===== src/rtl/keypad_scanner.sv =====
`timescale 1ns/1ps
// 4x4 keypad column scanner with full-matrix debounce; emits one one-hot code per clean single-key press.
// Latency: row -> accept <= (DEBOUNCE_SCANS+1) full scans + 1 cycle; outputs registered. No backpressure: key_valid is a strobe.
// Optional KEYPAD_HOLD_EN: onehot holds the accepted key while it stays pressed (level mode) instead of pulsing.
module keypad_scanner #(
    parameter int SCAN_DIV       = 50000,
    parameter int DEBOUNCE_SCANS = 10
) (
    input  logic        clk,
    input  logic        rst_n,
    input  logic [3:0]  row,
    output logic [3:0]  col,
    output logic [15:0] onehot,
    output logic        key_valid,
    output logic [3:0]  key_code
);
    localparam int DW = $clog2(SCAN_DIV);
    localparam int SW = $clog2(DEBOUNCE_SCANS + 1);
    localparam logic [DW-1:0] DWELL_LAST = DW'(SCAN_DIV - 1);
    localparam logic [SW-1:0] STABLE_MAX = SW'(DEBOUNCE_SCANS);

    typedef enum logic [1:0] {IDLE, ACTIVE, BLOCKED} state_e;

    logic [3:0]    row_s1_q, row_s1_d, row_s2_q, row_s2_d;
    logic [DW-1:0] dwell_q, dwell_d;
    logic [1:0]    col_idx_q, col_idx_d;
    logic [15:0]   snap_q, snap_d, prev_q, prev_d, deb_q, deb_d;
    logic [SW-1:0] stable_q, stable_d;
    state_e        state_q, state_d;
    logic [15:0]   onehot_q, onehot_d;
    logic          key_valid_q, key_valid_d;
    logic [3:0]    key_code_q, key_code_d;

    logic          sample;
    logic [4:0]    deb_pop;
    logic [3:0]    deb_idx;
    logic          emit;

    always_comb begin
        row_s1_d = row;
        row_s2_d = row_s1_q;
    end

    // Rows are sampled on the last dwell cycle so the column drive has settled through the synchronizer.
    always_comb begin
        dwell_d   = dwell_q;
        col_idx_d = col_idx_q;
        snap_d    = snap_q;
        prev_d    = prev_q;
        stable_d  = stable_q;
        deb_d     = deb_q;
        sample    = (dwell_q == DWELL_LAST);
        if (sample) begin
            dwell_d   = '0;
            col_idx_d = col_idx_q + 2'd1;
            for (int r = 0; r < 4; r++) begin
                snap_d[{2'(r), col_idx_q}] = ~row_s2_q[r];
            end
            if (col_idx_q == 2'd3) begin
                if (snap_d == prev_q) begin
                    stable_d = (stable_q == STABLE_MAX) ? stable_q : stable_q + SW'(1);
                end else begin
                    stable_d = SW'(1);
                end
                prev_d = snap_d;
                if (stable_d == STABLE_MAX) begin
                    deb_d = snap_d;
                end
            end
        end else begin
            dwell_d = dwell_q + DW'(1);
        end
    end

    always_comb begin
        deb_pop = 5'($countones(deb_q));
        deb_idx = '0;
        for (int i = 0; i < 16; i++) begin
            if (deb_q[i]) begin
                deb_idx = 4'(i);
            end
        end
    end

    always_ff @(posedge clk or negedge rst_n) begin
        if (!rst_n) begin
            state_q <= IDLE;
        end else begin
            state_q <= state_d;
        end
    end

    always_comb begin
        state_d = state_q;
        case (state_q)
            IDLE: begin
                if (deb_pop == 5'd1) begin
                    state_d = ACTIVE;
                end else if (deb_pop > 5'd1) begin
                    state_d = BLOCKED;
                end
            end
            ACTIVE, BLOCKED: begin
                if (deb_q == '0) begin
                    state_d = IDLE;
                end
            end
            default: state_d = IDLE;
        endcase
    end

    always_comb begin
        emit        = (state_q == IDLE) && (deb_pop == 5'd1);
        key_valid_d = emit;
        key_code_d  = emit ? deb_idx : key_code_q;
`ifdef KEYPAD_HOLD_EN
        if (emit) begin
            onehot_d = deb_q;
        end else if (state_q == ACTIVE && deb_q != '0) begin
            onehot_d = onehot_q;
        end else begin
            onehot_d = '0;
        end
`else
        onehot_d = emit ? deb_q : '0;
`endif
    end

    always_ff @(posedge clk or negedge rst_n) begin
        if (!rst_n) begin
            row_s1_q    <= 4'hF;
            row_s2_q    <= 4'hF;
            dwell_q     <= '0;
            col_idx_q   <= '0;
            snap_q      <= '0;
            prev_q      <= '0;
            deb_q       <= '0;
            stable_q    <= '0;
            onehot_q    <= '0;
            key_valid_q <= 1'b0;
            key_code_q  <= '0;
        end else begin
            row_s1_q    <= row_s1_d;
            row_s2_q    <= row_s2_d;
            dwell_q     <= dwell_d;
            col_idx_q   <= col_idx_d;
            snap_q      <= snap_d;
            prev_q      <= prev_d;
            deb_q       <= deb_d;
            stable_q    <= stable_d;
            onehot_q    <= onehot_d;
            key_valid_q <= key_valid_d;
            key_code_q  <= key_code_d;
        end
    end

    assign col       = ~(4'b0001 << col_idx_q);
    assign onehot    = onehot_q;
    assign key_valid = key_valid_q;
    assign key_code  = key_code_q;

endmodule


===== config.mk =====
export PLATFORM = ihp-sg13g2
export DESIGN_NAME = keypad_scanner
export DESIGN_NICKNAME = d
export VERILOG_FILES = /design/src/rtl/keypad_scanner.sv
export SDC_FILE = /design/constraint.sdc
export NUM_CORES = 1
export LEC_CHECK = 0
export BUFFER_PORTS_ARGS = -buffer_cell sg13g2_buf_2
export CAP_MARGIN = 10
export CORE_MARGIN = 25
export CORE_UTILIZATION = 40
export DETAILED_ROUTE_END_ITERATION = 7
export GPL_TIMING_DRIVEN = 0
export MAX_ROUTING_LAYER = Metal4
export PLACE_DENSITY_LB_ADDON = 0.15
export SLEW_MARGIN = 5
export SYNTH_ARGS = -nofsm -noshare
export SYNTH_HDL_FRONTEND = slang
export SYNTH_SLANG_ARGS = --single-unit

===== constraint.sdc =====
create_clock -name clk -period 3.8 [get_ports clk]
set_clock_uncertainty 0.2 [all_clocks]
set_input_delay 0.57 -clock clk [delete_from_list [all_inputs] [get_ports clk]]
set_output_delay 0.57 -clock clk [all_outputs]
set_load 0.02 [all_outputs]

===== ihp-sg13g2_excerpts/config.mk =====
# From ihp-sg13g2/config.mk (excerpt)
# The design's config.mk overrides what is set with ?=.
export DONT_USE_CELLS += \
sg13g2_lgcp_1 \
sg13g2_sighold \
sg13g2_slgcp_1 \
sg13g2_dfrbp_2
export IO_PLACER_V ?= Metal2
export IO_PLACER_H ?= Metal3
export CORE_MARGIN ?= 17.5
export PLACE_DENSITY ?= 0.65
export MIN_ROUTING_LAYER    ?= Metal2
export MAX_ROUTING_LAYER    ?= Metal5

===== ihp-sg13g2_excerpts/tech.lef =====
# From ihp-sg13g2/lef/sg13g2_tech.lef (excerpt)
LAYER Metal2
  TYPE ROUTING ;
  DIRECTION VERTICAL ;
  PITCH 0.48 ;
  WIDTH 0.20 ;
END Metal2
LAYER Metal3
  TYPE ROUTING ;
  DIRECTION HORIZONTAL ;
  PITCH 0.42 ;
  WIDTH 0.20 ;
END Metal3
LAYER Metal4
  TYPE ROUTING ;
  DIRECTION VERTICAL ;
  PITCH 0.48 ;
  WIDTH 0.20 ;
END Metal4
LAYER Metal5
  TYPE ROUTING ;
  DIRECTION HORIZONTAL ;
  PITCH 0.42 ;
  WIDTH 0.20 ;
END Metal5
# From ihp-sg13g2/lef/sg13g2_stdcell.lef (excerpt)
SITE CoreSite
  CLASS CORE ;
  SIZE 0.48 BY 3.78 ;
END CoreSite

===== ihp-sg13g2_excerpts/setRC.tcl =====
# From ihp-sg13g2/setRC.tcl (excerpt)
# kohm/um and pF/um, for estimates until the routed wires are extracted.
set_layer_rc -layer Metal2 -resistance 2.53519E-03 -capacitance 1.69121E-04
set_layer_rc -layer Metal3 -resistance 1.54329E-03 -capacitance 1.82832E-04
set_layer_rc -layer Metal4 -resistance 6.31424E-04 -capacitance 1.66454E-04
set_layer_rc -layer Metal5 -resistance 6.84051E-04 -capacitance 8.57431E-05
set_wire_rc -signal -resistance 2.07259E-03 -capacitance 1.73072E-04
set_wire_rc -clock -resistance 2.48603E-03 -capacitance 1.44812E-04

===== ihp-sg13g2_excerpts/cells.lib =====
/* Parts of the Liberty data used for synthesis and timing (excerpt, values as in the source).
   Cells: for some kinds of gate, the type with the most instances after synthesis of run 1. Some
   cells of the worst setup path after layout of run 1 are included. Some of that path's arcs have
   their delay table, with only the index points near the path's slews and loads. Of an arc's
   conditions, only those that set its delay on the path are kept. Other cells, attributes and
   tables are omitted. */
/* ihp-sg13g2/lib/sg13g2_stdcell_typ_1p20V_25C.lib */
library (sg13g2_stdcell_typ_1p20V_25C) {
  delay_model : table_lookup;
  capacitive_load_unit (1,pf);
  leakage_power_unit : "1pW";
  time_unit : "1ns";
  voltage_unit : "1V";
  nom_temperature : 25;
  nom_voltage : 1.2;
  operating_conditions (sg13g2_stdcell_typ_1p20V_25C) {
    process : 1;
    temperature : 25;
    voltage : 1.2;
  }
  lu_table_template (TIMING_DELAY_7x7ds1) {
    variable_1 : input_net_transition;
    variable_2 : total_output_net_capacitance;
  }
  cell (sg13g2_and2_1) {
    area : 9.072;
    cell_leakage_power : 137.61;
    pin (X) {
      direction : "output";
      function : "(A*B)";
      max_capacitance : 0.3;
    }
    pin (A) {
      direction : "input";
      capacitance : 0.00254256;
    }
    pin (B) {
      direction : "input";
      capacitance : 0.00253612;
    }
  }
  cell (sg13g2_buf_8) {
    area : 23.5872;
    pin (X) {
      direction : "output";
      function : "A";
      max_capacitance : 2.4;
      timing () {
        related_pin : "A";
        timing_sense : positive_unate;
        timing_type : combinational;
        cell_rise (TIMING_DELAY_7x7ds1) {
          index_1 ("0.0966, 0.174, 0.3294");
          index_2 ("0.001, 0.1872, 0.312");
          values ( \
            "0.0936785, 0.167695, 0.211413", \
            "0.118276, 0.194256, 0.23788", \
            "0.153844, 0.234287, 0.277558" \
          );
        }
      }
    }
    pin (A) {
      direction : "input";
      capacitance : 0.00856578;
    }
  }
  cell (sg13g2_dfrbpq_1) {
    area : 48.9888;
    cell_leakage_power : 510.516;
    pin (Q) {
      direction : "output";
      function : "IQ";
      max_capacitance : 0.3;
      timing () {
        related_pin : "CLK";
        timing_sense : non_unate;
        timing_type : rising_edge;
        cell_rise (TIMING_DELAY_7x7ds1) {
          index_1 ("0.0186, 0.0966, 0.174");
          index_2 ("0.001, 0.0234");
          values ( \
            "0.156312, 0.221556", \
            "0.193883, 0.259702", \
            "0.219552, 0.28525" \
          );
        }
      }
    }
    pin (CLK) {
      direction : "input";
      capacitance : 0.00276968;
    }
    pin (D) {
      direction : "input";
      capacitance : 0.00141962;
    }
    pin (RESET_B) {
      direction : "input";
      capacitance : 0.00508666;
    }
    ff (IQ,IQN) {
      clear : "RESET_B'";
      clocked_on : "CLK";
      next_state : "D";
    }
  }
  cell (sg13g2_mux2_1) {
    area : 18.144;
    cell_leakage_power : 246.339;
    pin (X) {
      direction : "output";
      function : "(!S*A0)+(S*A1)";
      max_capacitance : 0.3;
    }
    pin (A0) {
      direction : "input";
      capacitance : 0.00278055;
    }
    pin (A1) {
      direction : "input";
      capacitance : 0.00288461;
    }
    pin (S) {
      direction : "input";
      capacitance : 0.00505031;
    }
  }
  cell (sg13g2_nor2b_2) {
    area : 12.7008;
    pin (Y) {
      direction : "output";
      function : "!(A+!B_N)";
      max_capacitance : 0.6;
      timing () {
        related_pin : "B_N";
        timing_sense : positive_unate;
        timing_type : combinational;
        cell_rise (TIMING_DELAY_7x7ds1) {
          index_1 ("0.0966, 0.174");
          index_2 ("0.001, 0.0468");
          values ( \
            "0.116584, 0.252127", \
            "0.14183, 0.278166" \
          );
        }
      }
    }
    pin (A) {
      direction : "input";
      capacitance : 0.00567165;
    }
    pin (B_N) {
      direction : "input";
      capacitance : 0.00268047;
    }
  }
  cell (sg13g2_o21ai_1) {
    area : 9.072;
    cell_leakage_power : 126.64;
    pin (Y) {
      direction : "output";
      function : "!((A1+A2)*B1)";
      max_capacitance : 0.3;
    }
    pin (A1) {
      direction : "input";
      capacitance : 0.00337155;
    }
    pin (A2) {
      direction : "input";
      capacitance : 0.0033406;
    }
    pin (B1) {
      direction : "input";
      capacitance : 0.00320963;
    }
  }
  cell (sg13g2_xor2_1) {
    area : 14.5152;
    cell_leakage_power : 184.817;
    pin (X) {
      direction : "output";
      function : "(A^B)";
      max_capacitance : 0.3;
      timing () {
        related_pin : "B";
        timing_sense : positive_unate;
        timing_type : combinational;
        when : "!A";
        cell_fall (TIMING_DELAY_7x7ds1) {
          index_1 ("0.0966, 0.174, 0.3294");
          index_2 ("0.001, 0.0234, 0.039");
          values ( \
            "0.112178, 0.174534, 0.210026", \
            "0.133433, 0.197358, 0.233275", \
            "0.163567, 0.230612, 0.266597" \
          );
        }
      }
    }
    pin (A) {
      direction : "input";
      capacitance : 0.00574527;
    }
    pin (B) {
      direction : "input";
      capacitance : 0.00513561;
    }
  }
}

[Word-level counts from Yosys, hierarchy flattened]
Cells that the tools add are included.
Operators by class
  muxes and demuxes: 37
  equal/unequal tests: 10
  order comparisons: 9
  bitwise operators: 5
  add/subtract/negate cells: 18
  shifts and indexed selects: 1
  reductions and logical operators: 11
Operator list (number)
  $mux W4: 18
  $bwmux W16: 4
  $mux W16: 2
  $add A1 B1 Y2: 8
  $add A16 B1 Y16 const B: 1
  $eq A16 B16 Y1: 1
  $eq A16 B16 Y1 const B: 1
  $logic_not A16 Y1: 1
  $add A2 B2 Y3: 4
  $lt A4 B5 Y1 const B: 2
  $add A3 B3 Y4: 2
  $demux W1 S2: 4
  $eq A4 B4 Y1 const B: 2
  $ge A4 B1 Y1 const B: 2
  $mux W2: 3
  $add A4 B4 Y5: 1
  $eq A5 B1 Y1 const B: 1
  $gt A5 B1 Y1 const B: 1
  $logic_and A1 B1 Y1: 5
  $lt A2 B5 Y1 const B: 1
  $lt A3 B5 Y1 const B: 1
  $mux W1: 5
  $add A4 B1 Y4 const B: 1
  $eq A2 B2 Y1 const B: 2
  14 further kinds: 18
Storage, ports and cells
  output and inout bits: 25
  register bits after elaboration: 101
  input bits: 6

[Longest topological paths before layout]
Gate-level depths: netlist of run 1.
  word-level depth: 15
  depth in mapped cells: 12

[Worst setup path after synthesis of run 1]
No wires, ideal clock.
  path kind: register to register
  start: reg col_idx_q[1]
  end: reg deb_q[1]
  stages on the path, launching flop included: 11
  buffers on the path: 3
  clock period less this slack: 1.907 ns
  path slack: 1.893 ns
  setup time: 0.123 ns
  required time: 3.477 ns
  arrival: 1.584 ns
  path through: dfrbpq_1 > nand2b_2 > buf_4 > mux2_1 > xor2_1 > nor4_1 > nand4_1 > buf_4 > nor3_2 > buf_8 > mux2_2
On the way
  word-level cells in the longest chain between the ends: 14
  elaborated cells on any way between the ends: 31
  classes of those cells: order compare: 8; eq/ne: 3; mux: 15; reduce/logical: 5
Ends and longest elaborated chain
  from (decl): RTL line 26  | logic [1:0] col_idx_q, col_idx_d;
  from (signal assigned): RTL line 146  | col_idx_q <= col_idx_d;
  $lt A2 B5 Y1 (implied by the code) / $ge A2 B1 Y1 (equally long branches): RTL line 57  | snap_d[{2'(r), col_idx_q}] = ~row_s2_q[r];
  $logic_and A1 B1 Y1 (implied by the code): RTL line 57
  $mux W1 (implied by the code): RTL line 57
  $demux W1 S2: RTL line 57
  $bwmux W16 (4 in a row): RTL line 57
  $eq A16 B16 Y1: RTL line 60  | if (snap_d == prev_q) begin
  $mux W4: RTL line 60
  $mux W4: RTL line 59  | if (col_idx_q == 2'd3) begin
  $mux W4: RTL line 53  | if (sample) begin
  $eq A4 B4 Y1: RTL line 66  | if (stable_d == STABLE_MAX) begin
  $reduce_and A3 Y1 (no line)
  to (signal assigned): RTL line 137  | deb_q <= '0;
  to (signal assigned): RTL line 149  | deb_q <= deb_d;
  to (decl): RTL line 27  | logic [15:0] snap_q, snap_d, prev_q, prev_d, deb_q, deb_d;
Several ways; a longest one is shown, not always the timed one. The select of a mux whose other input is x is not followed.
A chain may end at the register's enable or synchronous reset.

[Final worst setup path of run 1]
Same ends and word-level chain as after synthesis.

[Use of the excerpt's cells after synthesis of run 1]
Instances and area
  dfrbpq_1: number 101, total area 4947.9 µm²
  mux2_1: number 61, total area 1106.8 µm²
  xor2_1: number 27, total area 391.9 µm²
  o21ai_1: number 26, total area 235.9 µm²
  and2_1: number 22, total area 199.6 µm²
  buf_8: number 8, total area 188.7 µm²
  nor2b_2: number 1, total area 12.7 µm²
  types not in the excerpt (28): number 173, total area 1678.2 µm²
  total: number 419, total area 8761.7 µm²

[Slew, load and delay along the final worst setup path of run 1]
Loads are pin plus wire capacitance. Wire resistance can move a delay away from a plain table lookup.
Start of the path
  path kind: register to register
  clock arrival at the launching flip-flop: 0.2948 ns
Arcs
  dfrbpq_1: timing arc CLK -> Q, edge in and out rise -> rise, wire delay to the input 0.0000 ns, slew at the input 0.0289 ns, fanout 5, load capacitance 0.0230 pF, cell delay 0.2254 ns
  nor2b_2: timing arc B_N -> Y, edge in and out rise -> rise, wire delay to the input 0.0001 ns, slew at the input 0.0997 ns, fanout 4, load capacitance 0.0333 pF, cell delay 0.2128 ns
  mux2_1: timing arc S -> X, edge in and out rise -> fall, wire delay to the input 0.0005 ns, slew at the input 0.1520 ns, fanout 4, load capacitance 0.0275 pF, cell delay 0.2626 ns
  xor2_1: timing arc B -> X, edge in and out fall -> fall, wire delay to the input 0.0004 ns, slew at the input 0.1028 ns, fanout 1, load capacitance 0.0049 pF, cell delay 0.1246 ns
  nor4_1: timing arc A -> Y, edge in and out fall -> rise, wire delay to the input 0.0000 ns, slew at the input 0.0651 ns, fanout 1, load capacitance 0.0093 pF, cell delay 0.2304 ns
  nand4_1: timing arc D -> Y, edge in and out rise -> fall, wire delay to the input 0.0002 ns, slew at the input 0.2105 ns, fanout 1, load capacitance 0.0091 pF, cell delay 0.2010 ns
  buf_4: timing arc A -> X, edge in and out fall -> fall, wire delay to the input 0.0001 ns, slew at the input 0.1420 ns, fanout 6, load capacitance 0.0322 pF, cell delay 0.1366 ns
  nor3_2: timing arc B -> Y, edge in and out fall -> rise, wire delay to the input 0.0004 ns, slew at the input 0.0417 ns, fanout 4, load capacitance 0.0280 pF, cell delay 0.1933 ns
  buf_8: timing arc A -> X, edge in and out rise -> rise, wire delay to the input 0.0002 ns, slew at the input 0.2049 ns, fanout 3, load capacitance 0.0217 pF, cell delay 0.1338 ns
  buf_1: timing arc A -> X, edge in and out rise -> rise, wire delay to the input 0.0000 ns, slew at the input 0.0328 ns, fanout 8, load capacitance 0.0501 pF, cell delay 0.1953 ns
  mux2_2: timing arc S -> X, edge in and out rise -> fall, wire delay to the input 0.0005 ns, slew at the input 0.2088 ns, fanout 1, load capacitance 0.0025 pF, cell delay 0.2240 ns
End of the path
  arrival: 2.4371 ns
  required time: 3.7796 ns
  path slack: 1.3424 ns

==> results of run 1 <==
-- registers in the layout (all words and copies together) (netlist names) --
| name | cells |
|---|---|
| col_idx_q | 2 |
| deb_q | 16 |
| dwell_q | 16 |
| key_code | 4 |
| key_valid | 1 |
| onehot | 16 |
| prev_q | 16 |
| row_s1_q | 4 |
| row_s2_q | 4 |
| snap_q | 16 |
| stable_q | 4 |
| state_q | 2 |
-- power by group through the flow --
stage / Clock, mW / Sequential (mW) / Combinational (mW)
floorplan: 0 / 1.45 / 0.00567
global placement: 0 / 1.45 / 0.0226
detailed placement: 0 / 1.45 / 0.0273
CTS: 0.976 / 1.44 / 0.0298
global route: 1.02 / 1.44 / 0.0322
finish: 0.959 / 1.44 / 0.0286
-- metrics by stage --
stage               hold WS [ns]  power (mW)  instance area [um^2]  setup WS [ns]
finish                    0.0640        2.42                 10100           1.34
global route              0.0868        2.48                 10100           1.17
CTS                       0.0618        2.44                 10100           1.28
detailed placement       -0.0155        1.48                  9240           1.28
global placement         -0.0154        1.47                  9030           1.51
floorplan                -0.0164        1.46                  8760           1.89
-- per-layer routing --
layer,part of all wire,vias to the layer above
Metal4,0.0064,0
Metal5,0,-
Metal2,0.54,1429
Metal1,-,1669
Metal3,0.45,16
-- layout make-up --
type | instances | area [um^2]
clock inverters | 11 | 59.9
fillers | 1198 | 11100
flip-flops and latches | 101 | 4950
multi-input cells | 264 | 3290
plain buffers | 34 | 417
repair buffers | 62 | 541
clock buffers | 17 | 749
inverters | 20 | 111
-- path summary, 6_finish.rpt --
| path | startpoint | to | slack, ns |
|---|---|---|---|
| worst min-delay path | state_q[0] | state_q[1] | 0.06 |
| worst min register to register | state_q[0] | state_q[1] | 0.06 |
| min in group asynchronous | rst_n | snap_q[6] | 0.44 |
| max in group asynchronous | rst_n | onehot[10] | 2.19 |
| worst max-delay path | col_idx_q[1] | deb_q[1] | 1.34 |
| worst max register to register | col_idx_q[1] | deb_q[1] | 1.34 |
-- critical path: cells and delay by family (launching register included) --
| family | cells | cell delay, ns |
|---|---|---|
| flip-flops | 1 | 0.23 |
| buffers and inverters | 3 | 0.47 |
| XOR/XNOR | 1 | 0.12 |
| AND/OR/NAND/NOR | 4 | 0.83 |
| multiplexers | 2 | 0.48 |
-- cell usage after synthesis, types with 2 or more instances --
master	count
a21oi_1	12
a221oi_1	3
a22oi_1	2
and2_1	22
and3_1	2
and4_1	2
buf_1	19
buf_2	2
buf_4	5
buf_8	8
dfrbpq_1	101
inv_1	19
mux2_1	61
nand2_1	20
nand2b_1	4
nand3_1	8
nand3b_1	2
nand4_1	5
nor2_1	10
nor2b_1	2
nor3_1	11
nor4_1	10
o21ai_1	26
or2_1	2
or3_1	2
xnor2_1	24
xor2_1	27
-- kinds of logic after synthesis --
kind of cell / count (synthesis) / share of synthesized area
xor gates and xnor gates: 51 / 0.0845
AOI/OAI and AO/OA: 44 / 0.0482
buffers and inverters: 54 / 0.0603
and+or+nand+nor: 107 / 0.114
muxes: 62 / 0.129
DFF: 101 / 0.565
==> results.json, run 1 <==
{
  "grtUsageTotal": 0.0713,
  "diodes": 0,
  "hold_class": "flop to flop",
  "std_cell_rows": 38,
  "drtIter0Drc": 150,
  "swShare": 0.140,
  "p_int_mw": 2.08,
  "violations": "fanout limit",
  "grt_antenna_before_repair": 0,
  "seq_power_share": 0.593,
  "maxSlewHeadroom": 0.896,
  "worst_setup_path_start_kind": "flop",
  "drt-pass1-iter-count": 4,
  "dr_wl_metal4_um": 91,
  "finalCritPeriodShare": 0.647,
  "final_util": 0.478,
  "crit_path_top_delay_cell": "mux2_1",
  "syn-cell-area_um2": 8760,
  "ys_ff_latch": 101,
  "setup_tns_ns": 0,
  "metal2Wirelength_um": 7670,
  "drc_errors": 0,
  "yosysTopAreaCellShare": 0.565,
  "syn-instance-count": 419,
  "grt-busiest-layer": "Metal2",
  "dp.cells": 477,
  "die-width_um": 198,
  "yosysUniqueCellTypes": 35,
  "use_metal2": 0.127,
  "hold_depth": 1,
  "vias": 3114,
  "p_clk_frac": 0.396,
  "cts_buffers": 17,
  "syn_area_per_cell_um2": 20.9,
  "worst_pin_slew_ns": 0.261,
  "drv_slew": 0,
  "ir_drop_mv": 2.76,
  "final_cell_mix": "dfrbpq_1 (101), mux2_1 (61), buf_1 (47), buf_2 (32), inv_1 (30)",
  "cap_violations": 0,
  "grt_first_pass_wirelength_um": 22800,
  "ys_warn_count": 1,
  "finalCriticalPeriod_ns": 2.46,
  "num-nets-final": 506,
  "io_pins": 31,
  "grt_use_metal3": 0.0838,
  "hold_viol_final": 0,
  "synth.area.top_cells": "dfrbpq_1 (56%), mux2_1 (13%), xor2_1 (4.5%), xnor2_1 (4.0%), o21ai_1 (2.7%)",
  "drive_gt1_frac": 0.136,
  "clk_latency_ns": 0.30,
  "cp_cell_sequence": "nor2b_2 -> mux2_1 -> xor2_1 -> nor4_1 -> nand4_1 -> buf_4 -> nor3_2 -> buf_8 -> buf_1 -> mux2_2",
  "clock.fmax_ghz": 0.407,
  "worstPathMaxFanout": 8,
  "dieHeight_um": 198,
  "h-tree-depth": 4,
  "clockBufferDepth": 2,
  "wl_metal3_um": 6430,
  "cts_tree": "built",
  "critPathRequiredTime_ns": 3.78,
  "critPathArrivalTime_ns": 2.44,
  "cp-end-kind": "flop",
  "cts.sinks": 101,
  "syn-num-nets": 425,
  "status": "finished, violations left",
  "p_per_area_nw_per_um2": 240,
  "leakage_nw": 760,
  "ys_seq_area_frac": 0.565,
  "use_metal4": 0,
  "postCtsHoldBufs": 4,
  "pwr-share-comb": 0.012,
  "grt_max_degree": 17,
  "postRouteWirelength_um": 14200,
  "setup_viol": 0,
  "portBuffers": 30,
  "fp.dieArea_um2": 39200,
  "worstSetupPathType": "flop to flop",
  "hpwlAfterDp_um": 10800,
  "start_util": 0.414,
  "final_cell_count_no_fill": 509,
  "coreArea_um2": 21200,
  "rsz0062_at_grt": "false",
  "synth_flop_cell": "dfrbpq_1",
  "synth_top_cell_by_area": "dfrbpq_1",
  "drv_fanout": 1,
  "cp_slowest_stage_delay_ns": 0.26,
  "grt_pass1_vias": 3391,
  "layout_commonest_cell": "dfrbpq_1",
  "clk_pin_slew_ns": 0.03,
  "n_tap_cell": 0,
  "p_switching_mw": 0.340,
  "cts_resized": 0,
  "ant_nets": 0,
  "wl_per_cell_um": 27.9,
  "cts_setup_buffers": 0,
  "grt_overflow_total": 0,
  "cts-root-buf": "buf_8",
  "syn_to_final_growth_pct": 15.4,
  "vias_per_cell": 6.12,
  "rr_worst_depth": 10,
  "place.gp.congestion": 0.624
}
(Power assumes the default switching activity.)
==> run 2, diff against run 1 <==
Settings changed: ABC_AREA set to 1.
Clock period 3.8 ns to 2.3 ns, I/O delays scaled along.
==> results.json, run 2 <==
{
  "cp-end-kind": "flop",
  "dieHeight_um": 198,
  "cp_cell_sequence": "nand2_2 -> inv_4 -> o21ai_1 -> a22oi_1 -> nand3_1 -> nor4_2 -> nand4_1 -> nor2_2 -> inv_2 -> nor2_2 -> nand4_1 -> buf_4 -> buf_8 -> buf_16 -> o21ai_1",
  "start_util": 0.415,
  "ys_seq_area_frac": 0.561,
  "cap_violations": 0,
  "h-tree-depth": 4,
  "worst_setup_path_start_kind": "flop",
  "io_pins": 31,
  "seq_power_share": 0.590,
  "grt_pass1_vias": 3907,
  "setup_viol": 0,
  "layout_setup_ws_ns": 0.123,
  "pwr-share-comb": 0.014,
  "swShare": 0.143,
  "wl_per_cell_um": 23.9,
  "clockBufferDepth": 2,
  "n_tap_cell": 0,
  "finalCritPeriodShare": 0.947,
  "rsz0062_at_grt": "true",
  "ys_ff_latch": 101,
  "synthTopCellsByCount": "dfrbpq_1 (101), nand2_1 (80), inv_1 (70), o21ai_1 (59), nor2_1 (34)",
  "p_switching_mw": 0.575,
  "worstSetupPathType": "flop to flop",
  "clk_pin_slew_ns": 0.03,
  "p_int_mw": 3.44,
  "worst_pin_slew_ns": 0.285,
  "grt_first_pass_wirelength_um": 24400,
  "coreArea_um2": 21200,
  "portBuffers": 30,
  "hold_viol_final": 0,
  "ys_warn_count": 1,
  "num-nets-final": 654,
  "ir_drop_mv": 10.6,
  "drive_gt1_frac": 0.222,
  "yosysUniqueCellTypes": 32,
  "clk_latency_ns": 0.29,
  "p_clk_frac": 0.396,
  "place_area_um2": 9300,
  "critPathArrivalTime_ns": 2.14,
  "std_cell_rows": 38,
  "drv_fanout": 1,
  "synth.area.top_cells": "dfrbpq_1 (56%), nand2_1 (6.6%), o21ai_1 (6.1%), inv_1 (4.3%), nand2_2 (3.2%)",
  "hpwlAfterDp_um": 11700,
  "syn-num-nets": 532,
  "cts-root-buf": "buf_8",
  "final_cell_mix": "dfrbpq_1 (92), inv_1 (80), nand2_1 (68), buf_1 (65), o21ai_1 (59)",
  "layout_commonest_cell": "dfrbpq_1",
  "cp_slowest_stage_delay_ns": 0.22,
  "cts_buffers": 17,
  "die-width_um": 198,
  "drv_slew": 0,
  "drtIter0Drc": 140,
  "synth_top_cell_by_area": "dfrbpq_1",
  "violations": "fanout limit",
  "grtUsageTotal": 0.0747,
  "worstPathMaxFanout": 8,
  "setup_tns_ns": 0,
  "p_per_area_nw_per_um2": 375,
  "grt_max_degree": 17,
  "cts.sinks": 101,
  "syn-cell-area_um2": 8820,
  "cts_tree": "built",
  "fp.dieArea_um2": 39400,
  "worst-path-buf-inv": 5,
  "vias": 3798,
  "synth_flop_cell": "dfrbpq_1",
  "syn_to_final_growth_pct": 21.4,
  "clock.fmax_ghz": 0.459,
  "postRouteWirelength_um": 15700,
  "finalCriticalPeriod_ns": 2.18,
  "ant_nets": 0,
  "critPathRequiredTime_ns": 2.26,
  "syn_area_per_cell_um2": 16.8,
  "grt_overflow_total": 0,
  "synth_most_common_cell": "dfrbpq_1",
  "drt-pass1-iter-count": 5,
  "finalPower_mw": 4.02,
  "yosysTopAreaCellShare": 0.561,
  "syn-instance-count": 526,
  "grt_antenna_before_repair": 0,
  "drc_errors": 0,
  "maxSlewHeadroom": 0.886,
  "fin_hold_ws_ns": 0.0792,
  "diodes": 0,
  "critical_path.top_delay_family": "simple AND/OR/NAND/NOR gates",
  "place.gp.congestion": 0.614,
  "hold_class": "flop to flop",
  "final_area_um2": 10700,
  "status": "finished, violations left",
  "leakage_nw": 721,
  "crit_path_top_delay_cell": "dfrbpq_2",
  "vias_per_cell": 5.78,
  "dp_worst_setup_slack_ns": -0.175
}
run 2: cell count changes after synthesis, moves of 6 or more:
cell     change
inv_1       +51
nand2_2     +25
nand3_1     +19
mux2_1      -53
buf_1       -11
xor2_1      -21
o21ai_1     +33
nor2_2      +17
nand2_1     +60
nor2_1      +24
xnor2_1      -7
inv_2        +6
and2_1      -21
run 2: cell families after synthesis:
logic type             count (synthesis)  share of synthesized area
AO/OA/AOI/OAI                         81                     0.0860
buffers and inverters                 96                     0.0839
multiplexers                           8                     0.0165
flip-flops                           101                      0.561
AND/OR/NAND/NOR                      217                      0.215
XOR/XNOR                              23                     0.0379
run 2: path summary, 6_finish.rpt:
check                      cells after the start  slack, ns          to    startpoint
min in group asynchronous                      2       0.28   onehot[9]         rst_n
min reg2reg                                    1       0.08  dwell_q[2]    dwell_q[2]
max in group asynchronous                      5       0.82  dwell_q[7]         rst_n
min                                            1       0.08  dwell_q[2]    dwell_q[2]
max                                           15       0.12   deb_q[10]  col_idx_q[1]
max reg2reg                                   15       0.12   deb_q[10]  col_idx_q[1]
run 2: layout make-up:
type	count	area (um^2)
fill	1231	10500
sequential	101	4960
clock inverter	11	59.9
buffer	14	212
clock buffer	17	749
inverter	81	488
timing repair buffer	104	1040
multi-input combinational	329	3200
run 2: metal layers:
layer	wire, um	share of wire	up-vias	global-route usage
Metal1	-	-	2023	-
Metal2	8350	0.53	1726	0.133
Metal3	7010	0.45	49	0.0878
Metal4	347	0.022	0	0
Metal5	0	0	-	-
run 2: per-stage QoR:
stage | instances | utilization
floorplan | 526 | -
global placement | 556 | 0.428
detailed placement | 585 | 0.438
CTS | 626 | 0.486
global route | 657 | 0.504
finish | 657 | 0.504
run 2: power groups by stage:
stage	sequential (mW)	combinational, mW	clock, mW
floorplan	2.39	0.00888	0
global placement	2.40	0.0388	0
detailed placement	2.39	0.0479	0
CTS	2.37	0.0567	1.62
global route	2.37	0.0623	1.68
finish	2.37	0.0557	1.59
run 2: timing repair:
item / in CTS / in global routing
setup buffers: 5 / 32
pin swaps: 4 / 29
endpoints found under the hold margin: 8 / 0
setup endpoints to repair: 22 / 33
gates resized for setup: 14 / 32
hold buffers: 8 / 0
